--- config.mk ---
export PLATFORM = asap7
export DESIGN_NAME = grf_wb_arbiter_flat
export DESIGN_NICKNAME = d
export VERILOG_FILES = /design/src/rtl/grf_wb_arbiter_pkg.sv /design/src/rtl/grf_wb_arbiter_if.sv /design/src/rtl/grf_wb_fifo.sv /design/src/rtl/grf_wb_arbiter.sv /design/src/flat_wrapper.sv
export SDC_FILE = /design/constraint.sdc
export NUM_CORES = 1
export LEC_CHECK = 0
export CAP_MARGIN = 40
export CORE_UTILIZATION = 25
export CORNER = TC
export DETAILED_ROUTE_END_ITERATION = 7
export DONT_BUFFER_PORTS = 1
export GPL_TIMING_DRIVEN = 0
export PLACE_DENSITY = 0.5
export SYNTH_ARGS = -nofsm -noshare
export SYNTH_HDL_FRONTEND = slang
export SYNTH_SLANG_ARGS = --single-unit
--- constraint.sdc ---
# times in ps, capacitances in fF
create_clock -name clk -period 356 [get_ports clk]
set_input_delay 35.6 -clock clk [delete_from_list [all_inputs] [get_ports clk]]
set_output_delay 35.6 -clock clk [all_outputs]
set_load 1 [all_outputs]
--- src/rtl/grf_wb_arbiter_pkg.sv ---
// grf_wb_arbiter_pkg: shared widths, register-zero constant, write-request struct and grant encoding
package grf_wb_arbiter_pkg;
  localparam int REG_ADDR_W = 5;
  localparam int DATA_W = 32;
  localparam logic [REG_ADDR_W-1:0] REG_ZERO = 5'd0;
  typedef logic [REG_ADDR_W-1:0] reg_addr_t;
  typedef logic [DATA_W-1:0] data_t;
  typedef struct packed {
    reg_addr_t waddr;
    data_t     wdata;
    data_t     pc;
  } wb_req_t;
  typedef enum logic [1:0] {GNT_NONE, GNT_A, GNT_B} gnt_t;
endpackage

--- src/rtl/grf_wb_arbiter_if.sv ---
// grf_wb_arbiter_if: A writeback, B handshake, decode RAW query and GRF write buses; master drives requests, slave is the arbiter
interface grf_wb_arbiter_if #(parameter int FIFO_DEPTH = 2);
  import grf_wb_arbiter_pkg::*;
  localparam int CW = $clog2(FIFO_DEPTH) + 1;
  logic           a_we;
  reg_addr_t      a_waddr;
  data_t          a_wdata;
  data_t          a_pc;
  logic           stall_a;
  logic           b_valid;
  reg_addr_t      b_waddr;
  data_t          b_wdata;
  data_t          b_pc;
  logic           b_ready;
  reg_addr_t      rd_addr0;
  reg_addr_t      rd_addr1;
  logic           rd_pend0;
  logic           rd_pend1;
  logic           grf_we;
  reg_addr_t      grf_waddr;
  data_t          grf_wdata;
  data_t          grf_wpc;
  logic [CW-1:0]  fifo_count;
  modport master (
    output a_we, a_waddr, a_wdata, a_pc, b_valid, b_waddr, b_wdata, b_pc, rd_addr0, rd_addr1,
    input  stall_a, b_ready, rd_pend0, rd_pend1, grf_we, grf_waddr, grf_wdata, grf_wpc, fifo_count
  );
  modport slave (
    input  a_we, a_waddr, a_wdata, a_pc, b_valid, b_waddr, b_wdata, b_pc, rd_addr0, rd_addr1,
    output stall_a, b_ready, rd_pend0, rd_pend1, grf_we, grf_waddr, grf_wdata, grf_wpc, fifo_count
  );
endinterface

--- src/rtl/grf_wb_fifo.sv ---
// grf_wb_fifo: circular B-result buffer with per-entry valid, address kill, two CAM ports, head/count outputs
module grf_wb_fifo
  import grf_wb_arbiter_pkg::*;
#(
  parameter int DEPTH = 2
) (
  input  logic                   clk,
  input  logic                   reset,
  input  logic                   push,
  input  wb_req_t                push_req,
  input  logic                   push_kill,
  input  logic                   pop,
  input  logic                   kill,
  input  reg_addr_t              kill_addr,
  input  reg_addr_t              cam_addr0,
  input  reg_addr_t              cam_addr1,
  output logic                   cam_hit0,
  output logic                   cam_hit1,
  output logic                   head_live,
  output logic                   head_dead,
  output wb_req_t                head,
  output logic [$clog2(DEPTH):0] count
);
  localparam int PW = $clog2(DEPTH);
  localparam int CW = PW + 1;
  wb_req_t          mem_q [DEPTH];
  wb_req_t          mem_d [DEPTH];
  logic [DEPTH-1:0] vld_q, vld_d;
  logic [PW-1:0]    rd_q, rd_d, wr_q, wr_d;
  logic [CW-1:0]    cnt_q, cnt_d;
  always_comb begin
    mem_d = mem_q;
    vld_d = vld_q;
    for (int i = 0; i < DEPTH; i++)
      if (kill && mem_q[i].waddr == kill_addr) vld_d[i] = 1'b0;
    if (pop) vld_d[rd_q] = 1'b0;
    if (push) begin
      mem_d[wr_q] = push_req;
      vld_d[wr_q] = !push_kill;
    end
    rd_d  = pop ? rd_q + PW'(1) : rd_q;
    wr_d  = push ? wr_q + PW'(1) : wr_q;
    cnt_d = cnt_q + CW'(push) - CW'(pop);
  end
  always_comb begin
    cam_hit0 = 1'b0;
    cam_hit1 = 1'b0;
    for (int i = 0; i < DEPTH; i++) begin
      cam_hit0 = cam_hit0 | (vld_q[i] && mem_q[i].waddr == cam_addr0);
      cam_hit1 = cam_hit1 | (vld_q[i] && mem_q[i].waddr == cam_addr1);
    end
  end
  // A valid bit is only ever set on an occupied slot, so it alone marks a live head
  assign head_live = vld_q[rd_q];
  assign head_dead = cnt_q != '0 && !vld_q[rd_q];
  assign head      = mem_q[rd_q];
  assign count     = cnt_q;
  always_ff @(posedge clk) begin
    if (!reset) begin
      vld_q <= '0;
      rd_q  <= '0;
      wr_q  <= '0;
      cnt_q <= '0;
    end else begin
      vld_q <= vld_d;
      rd_q  <= rd_d;
      wr_q  <= wr_d;
      cnt_q <= cnt_d;
    end
  end
  always_ff @(posedge clk) mem_q <= mem_d;
endmodule

--- src/rtl/grf_wb_arbiter.sv ---
// grf_wb_arbiter: GRF write-port arbiter between in-order writeback A and buffered long-latency results B
// ports: clk, reset (sync, active-low), bus (slave modport: A/B requests, stall_a, b_ready, RAW pend, GRF write, fifo_count)
module grf_wb_arbiter
  import grf_wb_arbiter_pkg::*;
#(
  parameter int FIFO_DEPTH   = 2,
  parameter int STARVE_LIMIT = 4
) (
  input  logic                clk,
  input  logic                reset,
  grf_wb_arbiter_if.slave     bus
);
  localparam int CW = $clog2(FIFO_DEPTH) + 1;
  localparam int AW = $clog2(STARVE_LIMIT + 1);
  logic [AW-1:0] age_q, age_d;
  logic [CW-1:0] count;
  logic          head_live, head_dead, hit0, hit1, a_eff, hs, push, push_kill, pop, kill;
  wb_req_t       head, push_req;
  gnt_t          gnt;
  always_comb begin
    a_eff        = bus.a_we && bus.a_waddr != REG_ZERO;
    // b_ready looks only at the registered count: a same-cycle pop never frees a slot
    bus.b_ready  = reset && count < CW'(FIFO_DEPTH);
    bus.stall_a  = reset && head_live && age_q == AW'(STARVE_LIMIT);
    gnt          = !reset ? GNT_NONE : bus.stall_a ? GNT_B : a_eff ? GNT_A : head_live ? GNT_B : GNT_NONE;
    hs           = bus.b_valid && bus.b_ready;
    push         = hs && bus.b_waddr != REG_ZERO;
    push_req     = '{waddr: bus.b_waddr, wdata: bus.b_wdata, pc: bus.b_pc};
    kill         = gnt == GNT_A;
    // A is younger than anything in B, so a same-address B arriving this cycle is already stale
    push_kill    = kill && bus.b_waddr == bus.a_waddr;
    pop          = gnt == GNT_B || head_dead;
    age_d        = (head_live && gnt != GNT_B) ? age_q + AW'(1) : '0;
    bus.grf_we    = gnt != GNT_NONE;
    bus.grf_waddr = gnt == GNT_A ? bus.a_waddr : gnt == GNT_B ? head.waddr : REG_ZERO;
    bus.grf_wdata = gnt == GNT_A ? bus.a_wdata : gnt == GNT_B ? head.wdata : '0;
    bus.grf_wpc   = gnt == GNT_A ? bus.a_pc : gnt == GNT_B ? head.pc : '0;
    bus.rd_pend0  = reset && bus.rd_addr0 != REG_ZERO && (hit0 || (hs && bus.b_waddr == bus.rd_addr0));
    bus.rd_pend1  = reset && bus.rd_addr1 != REG_ZERO && (hit1 || (hs && bus.b_waddr == bus.rd_addr1));
    bus.fifo_count = count;
  end
  always_ff @(posedge clk) age_q <= !reset ? '0 : age_d;
  grf_wb_fifo #(.DEPTH(FIFO_DEPTH)) u_fifo (
    .clk       (clk),
    .reset     (reset),
    .push      (push),
    .push_req  (push_req),
    .push_kill (push_kill),
    .pop       (pop),
    .kill      (kill),
    .kill_addr (bus.a_waddr),
    .cam_addr0 (bus.rd_addr0),
    .cam_addr1 (bus.rd_addr1),
    .cam_hit0  (hit0),
    .cam_hit1  (hit1),
    .head_live (head_live),
    .head_dead (head_dead),
    .head      (head),
    .count     (count)
  );
endmodule

--- src/flat_wrapper.sv ---
// flat-port wrapper written by rule: the top's interface ports become plain ports
module grf_wb_arbiter_flat import grf_wb_arbiter_pkg::*;
#(
  parameter int FIFO_DEPTH   = 2,
  parameter int STARVE_LIMIT = 4
)
  (clk, reset, bus_a_we, bus_a_waddr, bus_a_wdata, bus_a_pc, bus_b_valid, bus_b_waddr, bus_b_wdata, bus_b_pc, bus_rd_addr0, bus_rd_addr1, bus_stall_a, bus_b_ready, bus_rd_pend0, bus_rd_pend1, bus_grf_we, bus_grf_waddr, bus_grf_wdata, bus_grf_wpc, bus_fifo_count);
  grf_wb_arbiter_if #(.FIFO_DEPTH(FIFO_DEPTH)) bus_i ();
  input  logic clk;
  input  logic reset;
  input wire logic [$bits(bus_i.a_we)-1:0] bus_a_we;
  input wire logic [$bits(bus_i.a_waddr)-1:0] bus_a_waddr;
  input wire logic [$bits(bus_i.a_wdata)-1:0] bus_a_wdata;
  input wire logic [$bits(bus_i.a_pc)-1:0] bus_a_pc;
  input wire logic [$bits(bus_i.b_valid)-1:0] bus_b_valid;
  input wire logic [$bits(bus_i.b_waddr)-1:0] bus_b_waddr;
  input wire logic [$bits(bus_i.b_wdata)-1:0] bus_b_wdata;
  input wire logic [$bits(bus_i.b_pc)-1:0] bus_b_pc;
  input wire logic [$bits(bus_i.rd_addr0)-1:0] bus_rd_addr0;
  input wire logic [$bits(bus_i.rd_addr1)-1:0] bus_rd_addr1;
  output wire logic [$bits(bus_i.stall_a)-1:0] bus_stall_a;
  output wire logic [$bits(bus_i.b_ready)-1:0] bus_b_ready;
  output wire logic [$bits(bus_i.rd_pend0)-1:0] bus_rd_pend0;
  output wire logic [$bits(bus_i.rd_pend1)-1:0] bus_rd_pend1;
  output wire logic [$bits(bus_i.grf_we)-1:0] bus_grf_we;
  output wire logic [$bits(bus_i.grf_waddr)-1:0] bus_grf_waddr;
  output wire logic [$bits(bus_i.grf_wdata)-1:0] bus_grf_wdata;
  output wire logic [$bits(bus_i.grf_wpc)-1:0] bus_grf_wpc;
  output wire logic [$bits(bus_i.fifo_count)-1:0] bus_fifo_count;
  assign bus_i.a_we = bus_a_we;
  assign bus_i.a_waddr = bus_a_waddr;
  assign bus_i.a_wdata = bus_a_wdata;
  assign bus_i.a_pc = bus_a_pc;
  assign bus_i.b_valid = bus_b_valid;
  assign bus_i.b_waddr = bus_b_waddr;
  assign bus_i.b_wdata = bus_b_wdata;
  assign bus_i.b_pc = bus_b_pc;
  assign bus_i.rd_addr0 = bus_rd_addr0;
  assign bus_i.rd_addr1 = bus_rd_addr1;
  assign bus_stall_a = bus_i.stall_a;
  assign bus_b_ready = bus_i.b_ready;
  assign bus_rd_pend0 = bus_i.rd_pend0;
  assign bus_rd_pend1 = bus_i.rd_pend1;
  assign bus_grf_we = bus_i.grf_we;
  assign bus_grf_waddr = bus_i.grf_waddr;
  assign bus_grf_wdata = bus_i.grf_wdata;
  assign bus_grf_wpc = bus_i.grf_wpc;
  assign bus_fifo_count = bus_i.fifo_count;
  grf_wb_arbiter #(.FIFO_DEPTH(FIFO_DEPTH), .STARVE_LIMIT(STARVE_LIMIT)) u_core (.clk(clk), .reset(reset), .bus(bus_i));
endmodule
Word-level counts from Yosys, hierarchy flattened
Cells that the tools add are included.
Storage, ports and cells
  register bits after elaboration: 147
  input bits: 152
Cells by class
  add/subtract/negate cells: 5
  $lt $le $gt $ge: 8
  equal/unequal tests: 13
  mux-type cells: 27
  bitwise operators: 6
  reductions and logical operators: 36
Operators by type and width (count)
  $mux 69: 4
  $bwmux 138: 1
  $mux 32: 4
  $demux 69 s1: 1
  $eq 5x5->1: 9
  $logic_and 1x1->1: 24
  $reduce_bool 5->1: 4
  $mux 2: 6
  $mux 5: 2
  $mux 1: 6
  $ge 2x2->1 const B: 2
  $lt 1x2->1 const B: 2
  $not 1->2: 2
  $reduce_bool 2->1: 2
  $add 3x1->3 const B: 1
  $eq 3x3->1 const B: 1
  $logic_or 1x1->1: 3
  $add 1x1->1 const B: 2
  $add 2x1->2: 1
  $and 2x2->2: 1
  $bwmux 2: 1
  $demux 1 s1: 2
  $eq 2x1->1 const B: 1
  $eq 2x2->1 const B: 1
  other kinds (9): 12

Longest topological paths before layout
Gate-level depths: netlist of run 1.
  depth after elaboration: 13
  depth in mapped cells: 8

Modules after synthesis
From an unflattened synthesis of run 1, not the netlist that was laid out.
Second synthesis, totals
  cell total of the unflattened synthesis: 908
  area, all modules: 112.703 um^2
Modules (own cells, without submodules)
  grf_wb_fifo: times used 1, cells each 762, area each 96.126 um^2
  grf_wb_arbiter: times used 1, cells each 146, area each 16.577 um^2

Least setup slack after synthesis of run 1
Ideal clock, no wire load.
  path type: register to output
  from: register u_core.u_fifo.rd_q
  to: output bus_grf_waddr[0]
  data arrival time: 235.6 ps
  slack: 84.8 ps
  stages on the path, launching flop included: 8
  path buffers: 3
  path through: DFFHQNx1 > BUFx4f > AND2x2 > AO211x2 > OA21x2 > BUFx3 > BUFx3 > AO32x1
On the way
  longest elaborated chain between the ends: 9
  elaborated cells between the ends (all ways): 16
  classes of those cells: eq/ne: 2; mux: 11; bitwise: 1; reduce/logical: 2
Ends and longest elaborated chain
  start: declaration: RTL line grf_wb_fifo.sv:29  | logic [PW-1:0] rd_q, rd_d, wr_q, wr_d;
  start signal: assignment: RTL line grf_wb_fifo.sv:66  | rd_q <= rd_d;
  $mux 1 (implied by the code) (2 in series): RTL line grf_wb_fifo.sv:54  | assign head_live = vld_q[rd_q];
  $mux 2 or $logic_and 1x1->1 (tied branches) (2 in series): RTL line grf_wb_arbiter.sv:25, grf_wb_arbiter.sv:24
  $mux 2 (2 in series): RTL line grf_wb_arbiter.sv:25  | gnt = !reset ? GNT_NONE : bus.stall_a ? GNT_B : a_eff ? GNT_A : head_live ? GNT_B : GNT_NONE;
  $eq 2x2->1: RTL line grf_wb_arbiter.sv:35  | bus.grf_waddr = gnt == GNT_A ? bus.a_waddr : gnt == GNT_B ? head.waddr : REG_ZERO;
  $mux 5: RTL line grf_wb_arbiter.sv:35
  $mux 5 (*): RTL line grf_wb_arbiter.sv:35
  end: declaration: RTL line flat_wrapper.sv:26  | output wire logic [$bits(bus_i.grf_waddr)-1:0] bus_grf_waddr;
Every way passes the cells marked *; elsewhere a longest branch is shown, timed or not. The select of a mux whose other input is x is not followed.

Worst setup path in the final report of run 1
  from: register u_core.u_fifo.rd_q
  to: output bus_grf_wpc[29]
On the way
  longest elaborated chain between the ends: 9
  elaborated cells between the ends (all ways): 16
  classes of those cells: eq/ne: 2; mux: 11; bitwise: 1; reduce/logical: 2
Ends and longest elaborated chain
  $mux 1 (implied by the code) (2 in series): RTL line grf_wb_fifo.sv:54
  $mux 2 or $logic_and 1x1->1 (tied branches) (2 in series): RTL line grf_wb_arbiter.sv:25, grf_wb_arbiter.sv:24
  $mux 2 (2 in series): RTL line grf_wb_arbiter.sv:25
  $eq 2x2->1: RTL line grf_wb_arbiter.sv:37  | bus.grf_wpc = gnt == GNT_A ? bus.a_pc : gnt == GNT_B ? head.pc : '0;
  $mux 32: RTL line grf_wb_arbiter.sv:37
  $mux 32 (*): RTL line grf_wb_arbiter.sv:37
  end: declaration: RTL line flat_wrapper.sv:28  | output wire logic [$bits(bus_i.grf_wpc)-1:0] bus_grf_wpc;
Marks and branches as above.

==> impl_metrics.yaml, run 1 <==
setup_path:
  critical_path_arrival_ps: 349
  critical_path.cell_chain: "BUFx6f -> AND2x4 -> AO211x2 -> OA21x2 -> BUFx6f -> BUFx12f -> AO32x1"
  critical_path.startpoint_type: "register"
  worst_path_most_repeated_cell: "BUFx6f_ASAP7_75t_R"
  critPathCaptureType: "output pin"
  cpMaxStageDelayCell: "DFFHQNx1_ASAP7_75t_R"
  critical-path-max-stage-delay_ps: 53
  rr_startpoint: "u_core.u_fifo.count[1]$_SDFF_PN0_"
  timing.critical_path.required_ps: 320
  timing_worst_setup_path_type: "reg -> out"
  worstReg2RegEnd: "u_core.u_fifo.mem_q[5]$_DFFE_PP_"
  critical_path.max_fanout: 5
  rr_worst_depth: 8
  timing.critical_path.to: "bus_grf_wpc[29]"
  setup.reg_to_reg.worst_slack_ps: 53
  setup.worst_path.start: "u_core.u_fifo.rd_q$_SDFFE_PN0P_"
yosys:
  synth_area_leaders: "DFFHQNx1_ASAP7_75t_R (39%), NAND2x1_ASAP7_75t_R (16%), AO32x1_ASAP7_75t_R (7.3%), OA21x2_ASAP7_75t_R (6.1%), NOR2x1_ASAP7_75t_R (6.1%)"
  syn_nets: 967
  synthCells: 815
  synth.most_common_cell: "NAND2x1_ASAP7_75t_R"
  syn_avg_cell_area_sq_um: 0.1366
  synth_top_area_share_pct: 38.51
  synth.yosys.warnings: 1
  ys_seq_area_share_pct: 38.51
  synth_ff_type: "DFFHQNx1_ASAP7_75t_R"
  async_flop_share_pct: 0
  synth.ff_latch_count: 147
  yosysTopAreaCell: "DFFHQNx1_ASAP7_75t_R"
  synth.cell_area_sq_um: 111.3
  yosys-top-cells-count: "NAND2x1_ASAP7_75t_R (204), DFFHQNx1_ASAP7_75t_R (147), NOR2x1_ASAP7_75t_R (77), AO32x1_ASAP7_75t_R (70), OA21x2_ASAP7_75t_R (67)"
  netlist-cell-type-count: 36
routing:
  m3_wirelength_from_detailed_routing_um: 1627
  drc_errors: 0
  antenna_violating_nets_post_route: 0
  detail_route.iter0.violations: 163
  dr.pass1.iters: 4
  route.detailed.vias_per_inst: 6.794
  via_count_of_the_routed_design: 9355
  wl_per_cell_um: 2.640
  wl_m4_um: 337
  detail_route.wirelength.m2_um: 1470
  detail_route.wirelength_um: 3635
die:
  chipWidth_um: 23.10
  floorplan.die_area_sq_um: 533.7
  fp-row-count: 77
  die_height_um: 23.10
  initial_core_util_pct: 25.42
  pin_count: 228
  core_area_sq_um: 437.8
global_route:
  pin_count_of_the_biggest_net_entering_global_routing: 17
  grt-ovfl-total: 0
  grt_pass1_vias: 8302
  grt_first_pass_wirelength_um: 4936
  grt_use_total_pct: 7.924
clock_tree:
  numCtsBuffers: 17
  cts_tree: "built"
  cts_htree_levels: 4
  clock-root-buffer: "BUFx4_ASAP7_75t_R"
  cts.path.max_buffers: 2
  cts.sink_count: 147
  clkSlewWorstSetupHoldPaths_ps: 17
  worstSkewPairLatency_ps: 93
sta:
  final_cycle_share_pct: 108.0
  grt_setup_unrepaired: "true"
  finalCriticalPeriod_ps: 384.6
  max_freq_mhz: 2600
  timing_max_transition_violations_final: 0
  timing.clock.skew_ps: 7.926
  relSlewSlack_pct: 76.11
  setup-violations-final: 69
  hold_viol_final: 0
  worst-slew-pin-transition_ps: 76.46
  setup_slack_ps: -28.59
min_path:
  hold_path.class: "in -> reg"
power:
  pwr_density_cell_nw_per_um2: 16520
  totalPowerFinal_uw: 2491
  power_leakage_uw: 0.1372
  max-vdd-ir-drop_mv: 4.791
placement:
  gp_congestion: 0.5580
  place.detailed.hpwl_um: 2469
  placement.setup.worst_slack_ps: 35.52
  io_buffers: 0
cells_and_area:
  finish.net_count: 1362
  n_antenna_cell: 0
  post_route_cells_drive_above_1_share_pct: 51.35
  layout.core_utilization_pct: 34.45
  n_fill_cell: 2182
  area_added_between_synthesis_and_finish_pct: 35.48
outcome:
  violations: "negative setup slack"
  outcome: "finished with violations"
job:
  drv.max_cap_violation_count: 0
[registers in the layout (all words and copies together), names as in the netlist]
register and cells:
u_core.u_fifo.mem_q 138, u_core.age_q 3, u_core.u_fifo.count 2, u_core.u_fifo.vld_q 2, u_core.u_fifo.rd_q 1, u_core.u_fifo.wr_q 1
[kinds of logic after synthesis]
group	after synthesis	synth area share, %
AO/OA/AOI/OAI	230	21.64
XOR/XNOR	45	6.483
buffers and inverters	72	7.583
flip-flops	147	38.51
AND/OR/NAND/NOR	321	25.79
[worst max-delay path, delay by kind of cell, from the launching register on]
family,cells,cell delay (ps)
and+or+nand+nor,1,23
AOI/OAI and AO/OA,3,102
DFF,1,53
buffers and inverters,3,74
[layer usage]
| layer | share of wire [%] | up-vias | GRT usage (%) |
|---|---|---|---|
| M6 | 0 | 0 | 0 |
| M2 | 40 | 5073 | 16.88 |
| M5 | 5.5 | 0 | 3.394 |
| M3 | 45 | 521 | 14.54 |
| M4 | 9.3 | 154 | 4.276 |
| M7 | 0 | - | 0 |
| M1 | - | 3607 | - |
[worst min path at each step]
stage                          from                            endpoint  slack (ps)  cells after the start
finish               bus_b_waddr[2]  u_core.u_fifo.mem_q[135]$_DFFE_PP_          10                      4
global route         bus_b_waddr[3]  u_core.u_fifo.mem_q[136]$_DFFE_PP_         0.8                      4
CTS                 bus_b_wdata[26]  u_core.u_fifo.mem_q[127]$_DFFE_PP_         -55                      1
detailed placement   bus_b_wdata[8]  u_core.u_fifo.mem_q[109]$_DFFE_PP_          44                      1
global placement       bus_b_pc[15]   u_core.u_fifo.mem_q[84]$_DFFE_PP_          44                      1
floorplan            bus_b_wdata[1]  u_core.u_fifo.mem_q[102]$_DFFE_PP_          44                      1
[where the power goes]
part	total (uW)	switching, uW	internal (uW)	leakage (uW)
Combinational	1050	438	611	0.0957
Clock	485	214	271	0.00759
Sequential	957	149	808	0.0338
Total	2490	801	1690	0.137
[layout make-up]
class / count / area, sq um / area share [%]
Buffer: 63 / 8.938 / 5.926
Clock buffer: 25 / 4.564 / 3.026
Clock inverter: 7 / 0.7290 / 0.4834
Inverter: 7 / 0.4082 / 0.2707
Multi-Input combinational cell: 597 / 60.23 / 39.94
Sequential cell: 147 / 42.97 / 28.49
Tap cell: 154 / 4.491 / 2.978
Timing Repair Buffer: 377 / 28.49 / 18.89
[repair_timing]
action / 4_1_cts / 5_1_grt
hold buffers: 206 / 139
pin swaps: 16 / 20
resized for setup: 32 / 16
cloned: 2 / 3
setup buffers: 17 / 11
endpoints found under the setup margin: 71 / 71
hold endpoints to repair: 147 / 91
[cell usage in the layout (no fill, tap or decap), types with 2 or more instances in the layout]
cell type             count
BUFx2_ASAP7_75t_R       365
NAND2x1_ASAP7_75t_R     204
DFFHQNx1_ASAP7_75t_R    140
NOR2x1_ASAP7_75t_R       77
AO32x1_ASAP7_75t_R       70
OA21x2_ASAP7_75t_R       67
AO21x1_ASAP7_75t_R       60
BUFx3_ASAP7_75t_R        37
XNOR2x2_ASAP7_75t_R      25
BUFx6f_ASAP7_75t_R       20
XOR2x2_ASAP7_75t_R       20
BUFx10_ASAP7_75t_R       20
AO21x2_ASAP7_75t_R       18
BUFx12f_ASAP7_75t_R      17
AND3x1_ASAP7_75t_R        9
DFFHQNx2_ASAP7_75t_R      7
INVx1_ASAP7_75t_R         6
AND2x2_ASAP7_75t_R        5
BUFx4f_ASAP7_75t_R        5
AND4x1_ASAP7_75t_R        5
OR3x1_ASAP7_75t_R         5
OR5x1_ASAP7_75t_R         4
OAI21x1_ASAP7_75t_R       4
OA211x2_ASAP7_75t_R       3
AND5x1_ASAP7_75t_R        3
INVx5_ASAP7_75t_R         3
INVx6_ASAP7_75t_R         3
NOR2x2_ASAP7_75t_R        2
AOI21x1_ASAP7_75t_R       2
AO221x1_ASAP7_75t_R       2
OR4x1_ASAP7_75t_R         2
[through the flow]
step | setup TNS (ps) | cells | cell area (sq um) | hold slack, ps
after floorplan | 0 | 815 | 111.3 | 43.80
after global placement | 0 | 969 | 115.8 | 44.01
after detailed placement | 0 | 969 | 115.8 | 44.17
after CTS | -2153 | 1225 | 139.0 | -55.39
after global routing | -2833 | 1377 | 150.8 | 0.8033
final | -1573 | 1377 | 150.8 | 10.15
Power figures use the tool's default switching activity.
==> run 2: changes to the inputs <==
--- a/config.mk
+++ b/config.mk
@@ -6,12 +6,13 @@
 export NUM_CORES = 1
 export LEC_CHECK = 0
 export CAP_MARGIN = 40
-export CORE_UTILIZATION = 25
+export CORE_UTILIZATION = 35
 export CORNER = TC
 export DETAILED_ROUTE_END_ITERATION = 7
 export DONT_BUFFER_PORTS = 1
 export GPL_TIMING_DRIVEN = 0
-export PLACE_DENSITY = 0.5
+export PLACE_DENSITY = 0.6
+export REMOVE_ABC_BUFFERS = 1
 export SYNTH_ARGS = -nofsm -noshare
 export SYNTH_HDL_FRONTEND = slang
 export SYNTH_SLANG_ARGS = --single-unit
==> constraint.sdc (replaced) <==
# times in ps, capacitances in fF
create_clock -name clk -period 356 [get_ports clk]
set_input_delay 106.8 -clock clk [delete_from_list [all_inputs] [get_ports clk]]
set_output_delay 106.8 -clock clk [all_outputs]
set_load 1 [all_outputs]
==> run 2 against run 1 <==
  * The run still ends with negative setup slack unresolved
  * Core utilization grew 5.4 points
  * Via count shrank 18%
  * Clock-buffer cell count increased by 1
  * Sequential power grew 0.8%
  * Die area down 26%
  * Cell count fell by 29%
  * Flip-flop and latch count unchanged
  * Non-clock buffer count down 386
  * Global-route usage grew 0.93 points
==> impl_metrics.yaml, run 2 (synthesis results as in run 1) <==
outcome:
  outcome: "finished with violations"
  violations: "negative setup slack"
placement:
  postPlaceCellArea_sq_um: 111.3
  io_buffers: 0
  gp_congestion: 0.5564
  placement.setup.worst_slack_ps: -283.2
  place.detailed.hpwl_um: 1739
  dpl.cell_count: 899
power:
  sequentialPowerShare_pct: 39.9
  comb_power_share_pct: 36.0
  power.share.clock_pct: 24.0
  p_sw_share_pct: 31.12
  net-switching-power_uw: 752.0
  power_leakage_uw: 0.1093
  pwr_density_cell_nw_per_um2: 19460
  internal-power_uw: 1664
  max-vdd-ir-drop_mv: 4.859
routing:
  drc_errors: 0
  via_count_of_the_routed_design: 7694
  detail_route.wirelength_um: 2909
  route.detailed.vias_per_inst: 7.843
  detail_route.iter0.violations: 156
  dr.pass1.iters: 4
  wl_per_cell_um: 2.965
  antenna_violating_nets_post_route: 0
cells_and_area:
  finish.net_count: 990
  layout_common_cells: "NAND2x1_ASAP7_75t_R (201), DFFHQNx1_ASAP7_75t_R (137), NOR2x1_ASAP7_75t_R (77), OA21x2_ASAP7_75t_R (77), AO32x1_ASAP7_75t_R (70)"
  n_fill_cell: 1501
  post_layout_cell_count: 981
  n_antenna_cell: 0
  post_route_cells_drive_above_1_share_pct: 30.79
  post-route-cell-area_sq_um: 124.2
  layout.core_utilization_pct: 39.83
  top_flop_regs: "u_core.u_fifo.mem_q (138), u_core.age_q (3)"
  most_common_cell_after_layout_fill_and_taps_aside: "NAND2x1_ASAP7_75t_R"
  area_added_between_synthesis_and_finish_pct: 11.57
  largest_register_ffs: 138
  registers.top_by_ff_count: "u_core.u_fifo.mem_q"
clock_tree:
  worstSkewPairLatency_ps: 86
  cts_tree: "built"
  cts_htree_levels: 4
  cts.path.max_buffers: 2
  clock-root-buffer: "BUFx4_ASAP7_75t_R"
  cts.sink_count: 147
  numCtsBuffers: 17
  clkSlewWorstSetupHoldPaths_ps: 16
sta:
  relSlewSlack_pct: 7.619
  finalCriticalPeriod_ps: 487.8
  worst-slew-pin-transition_ps: 295.6
  setup-violations-final: 102
  timing_max_transition_violations_final: 0
  final_cycle_share_pct: 137.0
  max_freq_mhz: 2050
  setup_slack_ps: -131.8
  timing.clock.skew_ps: 5.410
  grt_setup_unrepaired: "true"
  hold_viol_final: 0
global_route:
  grt_use_total_pct: 8.851
  grt-ovfl-total: 0
  pin_count_of_the_biggest_net_entering_global_routing: 53
  grt_first_pass_wirelength_um: 4170
  grt_pass1_vias: 7125
die:
  floorplan.die_area_sq_um: 393.4
  pin_count: 228
  die_height_um: 19.83
  fp-row-count: 65
  initial_core_util_pct: 35.70
  chipWidth_um: 19.83
  core_area_sq_um: 311.8
setup_path:
  rr_startpoint: "u_core.u_fifo.count[1]$_SDFF_PN0_"
  critical_path_arrival_ps: 381
  critical_path.startpoint_type: "register"
  critPathCaptureType: "output pin"
  timing_worst_setup_path_type: "reg -> out"
  rr_worst_depth: 6
  timing.critical_path.required_ps: 249
  worstReg2RegEnd: "u_core.u_fifo.mem_q[30]$_DFFE_PP_"
  setup.reg_to_reg.worst_slack_ps: -28
  critical_path.max_fanout: 27
job:
  drv.max_cap_violation_count: 0
min_path:
  holdPathStages: 1
  hold_path.startpoint: "reset"
  worstHoldEndpoint: "u_core.u_fifo.count[1]$_SDFF_PN0_"
  hold_path.class: "in -> reg"
[run 2: how the worst max path moves through the flow]
stage	start	end	slack, ps	cells after the start
6_report	u_core.u_fifo.rd_q$_SDFFE_PN0P_	bus_grf_wdata[14]	-132	7
4_1_cts	u_core.u_fifo.rd_q$_SDFFE_PN0P_	bus_grf_wdata[9]	-130	7
5_1_grt	u_core.u_fifo.rd_q$_SDFFE_PN0P_	bus_grf_wdata[1]	-143	7
2_1_floorplan	u_core.u_fifo.rd_q$_SDFFE_PN0P_	bus_grf_waddr[0]	-506	4
3_3_place_gp	u_core.u_fifo.rd_q$_SDFFE_PN0P_	bus_grf_wdata[8]	-764	4
3_5_place_dp	u_core.u_fifo.rd_q$_SDFFE_PN0P_	bus_grf_wdata[8]	-283	5
[run 2: repair_timing]
item / CTS / global route
pin swaps: 17 / 43
gates cloned: 18 / 1
endpoints found under the hold margin: 0 / 0
hold buffers: 0 / 0
setup endpoints to repair: 79 / 85
setup buffers: 31 / 2
resized for setup: 42 / 5
[run 2: power by group through the flow]
| stage | clock, uW | sequential (uW) | combinational [uW] |
|---|---|---|---|
| after floorplan | 0 | 1010 | 642 |
| after global placement | 0 | 1030 | 677 |
| after detailed placement | 0 | 998 | 731 |
| after CTS | 589 | 965 | 870 |
| after global routing | 604 | 975 | 910 |
| final | 581 | 965 | 870 |
[run 2: cell type report]
type / count / area [sq um] / share of cell area (%)
multi-input combinational: 607 / 61.53 / 49.54
sequential: 147 / 43.03 / 34.64
timing repair buffer: 54 / 7.990 / 6.433
clock buffer: 26 / 6.109 / 4.919
tap: 130 / 3.791 / 3.052
inverter: 7 / 0.8165 / 0.6574
clock inverter: 6 / 0.4957 / 0.3992
timing repair inverter: 4 / 0.4374 / 0.3522
[run 2: layer usage]
| layer | global-route usage (%) | share of wire, % | vias up | routed length (um) |
|---|---|---|---|---|
| M1 | - | - | 2883 | - |
| M2 | 20.23 | 41 | 4130 | 1179 |
| M3 | 15.24 | 41 | 531 | 1185 |
| M4 | 4.460 | 12 | 150 | 349 |
| M5 | 3.923 | 6.7 | 0 | 195 |
| M6 | 0 | 0 | 0 | 0 |
| M7 | 0 | 0 | - | 0 |
[run 2: stage by stage]
stage                     hold WS, ps  total power [uW]  setup TNS [ps]
after floorplan                 65.02              1653          -64324
after global placement          66.28              1702          -94959
after detailed placement        66.19              1729          -21531
after CTS                       17.21              2423           -8876
after global routing            13.46              2489           -9757
final                           21.07              2416           -9317
[run 2: critical path, stage by stage (launching register included)]
cell and delay (ps):
DFFHQNx3_ASAP7_75t_R 75, BUFx12f_ASAP7_75t_R 23, BUFx16f_ASAP7_75t_R 17, AND2x4_ASAP7_75t_R 19
AO211x2_ASAP7_75t_R 40, NOR2x2_ASAP7_75t_R 30, BUFx12f_ASAP7_75t_R 27, AO32x1_ASAP7_75t_R 47
==> run 3: changes to the inputs <==
==> constraint.sdc (replaced) <==
# times in ps, capacitances in fF
create_clock -name clk -period 500 [get_ports clk]
set_input_delay 150 -clock clk [delete_from_list [all_inputs] [get_ports clk]]
set_output_delay 150 -clock clk [all_outputs]
set_load 1 [all_outputs]
==> run 3 against run 2 <==
  * The run still ends with negative setup slack unresolved
  * Register-to-register slack better by 160 ps
  * Wire length down 1.9%
  * Die area unchanged
  * Clock power down 29%
  * First-iteration DRC count down 7.7%
  * Combinational power down 34%
  * Non-clock buffer count down 13
  * Clock skew down 0.21 ps
  * Clock-buffer cell count unchanged
  * Flip-flop and latch count unchanged
  * Critical endpoint is now bus_grf_wpc[17]
  * Largest power group unchanged
==> impl_metrics.yaml, run 3 (synthesis results as in run 1) <==
power:
  pwr_density_cell_nw_per_um2: 13740
  power_leakage_uw: 0.1065
  max-vdd-ir-drop_mv: 3.372
cells_and_area:
  layout_common_cells: "NAND2x1_ASAP7_75t_R (204), DFFHQNx1_ASAP7_75t_R (146), NOR2x1_ASAP7_75t_R (77), OA21x2_ASAP7_75t_R (77), AO32x1_ASAP7_75t_R (70)"
  area_added_between_synthesis_and_finish_pct: 9.785
  post_route_cells_drive_above_1_share_pct: 28.11
  registers.top_by_ff_count: "u_core.u_fifo.mem_q"
  finish.net_count: 975
  top_flop_regs: "u_core.u_fifo.mem_q (138), u_core.age_q (3)"
  n_antenna_cell: 0
  largest_register_ffs: 138
  most_common_cell_after_layout_fill_and_taps_aside: "NAND2x1_ASAP7_75t_R"
die:
  die_height_um: 19.83
  fp-row-count: 65
  initial_core_util_pct: 35.70
  floorplan.die_area_sq_um: 393.4
  core_area_sq_um: 311.8
  pin_count: 228
  chipWidth_um: 19.83
clock_tree:
  worstSkewPairLatency_ps: 86
  cts_htree_levels: 4
  cts.path.max_buffers: 2
  cts_tree: "built"
  clkSlewWorstSetupHoldPaths_ps: 16
  cts_hold_repair.buffers: 0
  numCtsBuffers: 17
  cts.sink_count: 147
  clock-root-buffer: "BUFx4_ASAP7_75t_R"
routing:
  wl_per_cell_um: 2.955
  via_count_of_the_routed_design: 7554
  dr.pass1.iters: 4
  antenna_violating_nets_post_route: 0
  detail_route.wirelength_um: 2855
  drc_errors: 0
  route.detailed.vias_per_inst: 7.820
  detail_route.iter0.violations: 144
min_path:
  holdPathStages: 1
  hold_path.class: "in -> reg"
sta:
  timing_max_transition_violations_final: 0
  max_freq_mhz: 1948
  grt_setup_unrepaired: "true"
  setup-violations-final: 69
  relSlewSlack_pct: 65.82
  timing.clock.skew_ps: 5.198
  final_cycle_share_pct: 102.7
  hold_viol_final: 0
  finalSetupTns_ps: -526.3
  finalCriticalPeriod_ps: 513.3
  worst_hold_margin_ps: 65.43
  worst-slew-pin-transition_ps: 109.4
  setup_slack_ps: -13.31
setup_path:
  critical-path-max-stage-delay_ps: 81
  critPathCaptureType: "output pin"
  critical_path.startpoint_type: "register"
  rr_worst_depth: 7
  worst_path_most_repeated_cell: "BUFx6f_ASAP7_75t_R"
  critical_path_arrival_ps: 363
  cpMaxStageDelayCell: "DFFHQNx3_ASAP7_75t_R"
  timing.critical_path.required_ps: 350
  critical_path.max_fanout: 4
  critical_path.cell_chain: "BUFx12f -> AND2x4 -> AO211x2 -> BUFx6f -> BUFx6f -> OA21x2 -> AO32x1"
  timing_worst_setup_path_type: "reg -> out"
global_route:
  grt-ovfl-total: 0
  pin_count_of_the_biggest_net_entering_global_routing: 53
  grt_first_pass_wirelength_um: 4113
  grt_pass1_vias: 7039
  grt_use_total_pct: 8.723
placement:
  placement.setup.worst_slack_ps: -182.4
  gp_congestion: 0.5564
  place.detailed.hpwl_um: 1739
  io_buffers: 0
outcome:
  outcome: "finished with violations"
  violations: "negative setup slack"
job:
  drv.max_cap_violation_count: 0
-- run 3: final timing paths --
check,from,endpoint,slack [ps]
worst min-delay path,reset,u_core.u_fifo.count[1]$_SDFF_PN0_,65
worst max register to register,u_core.u_fifo.count[1]$_SDFF_PN0_,u_core.u_fifo.mem_q[42]$_DFFE_PP_,136
worst max-delay path,u_core.u_fifo.rd_q$_SDFFE_PN0P_,bus_grf_wpc[17],-13
worst min register to register,u_core.u_fifo.mem_q[16]$_DFFE_PP_,u_core.u_fifo.mem_q[16]$_DFFE_PP_,66
-- run 3: timing repair --
action	4_1_cts	5_1_grt
setup buffers	20	0
resized for setup	24	0
cloned	16	0
pin swaps	17	8
endpoints found under the setup margin	73	69
-- run 3: cell type report --
type                            instances  area (sq um)
Tap cell                              130         3.791
Clock buffer                           26         6.109
Timing Repair Buffer                   41         6.619
Multi-Input combinational cell        607         61.25
Clock inverter                          6        0.4957
Timing Repair inverter                  2        0.2333
Sequential cell                       147         42.89
Fill cell                            1515         189.6
Inverter                                7        0.8165
-- run 3: critical path: cells and delay by family, from the launching register on --
family                 cells  cell delay [ps]
AO/OA/AOI/OAI              3              105
buffers and inverters      3               69
flip-flops                 1               81
AND/OR/NAND/NOR            1               19
-- run 3: report_power, final --
group	total (uW)	switching [uW]	internal, uW
logic	571	253	318
registers	695	121	574
clock network	413	147	265
-- run 3: per-stage QoR --
stage	total power [uW]	util (%)	cells	cell area (sq um)
floorplan	1177	-	750	103.2
global placement	1251	34.32	880	107.0
detailed placement	1231	35.71	899	111.3
CTS	1689	39.20	966	122.2
global route	1732	39.20	966	122.2
finish	1679	39.20	966	122.2
-- run 3: per-layer routing --
layer  wire [um]  global-route usage, %  part of all wire [%]
M7             0                      0                     0
M6             0                      0                     0
M5           197                  3.923                   6.9
M4           339                  4.510                    12
M3          1159                  15.13                    41
M2          1158                  19.66                    41
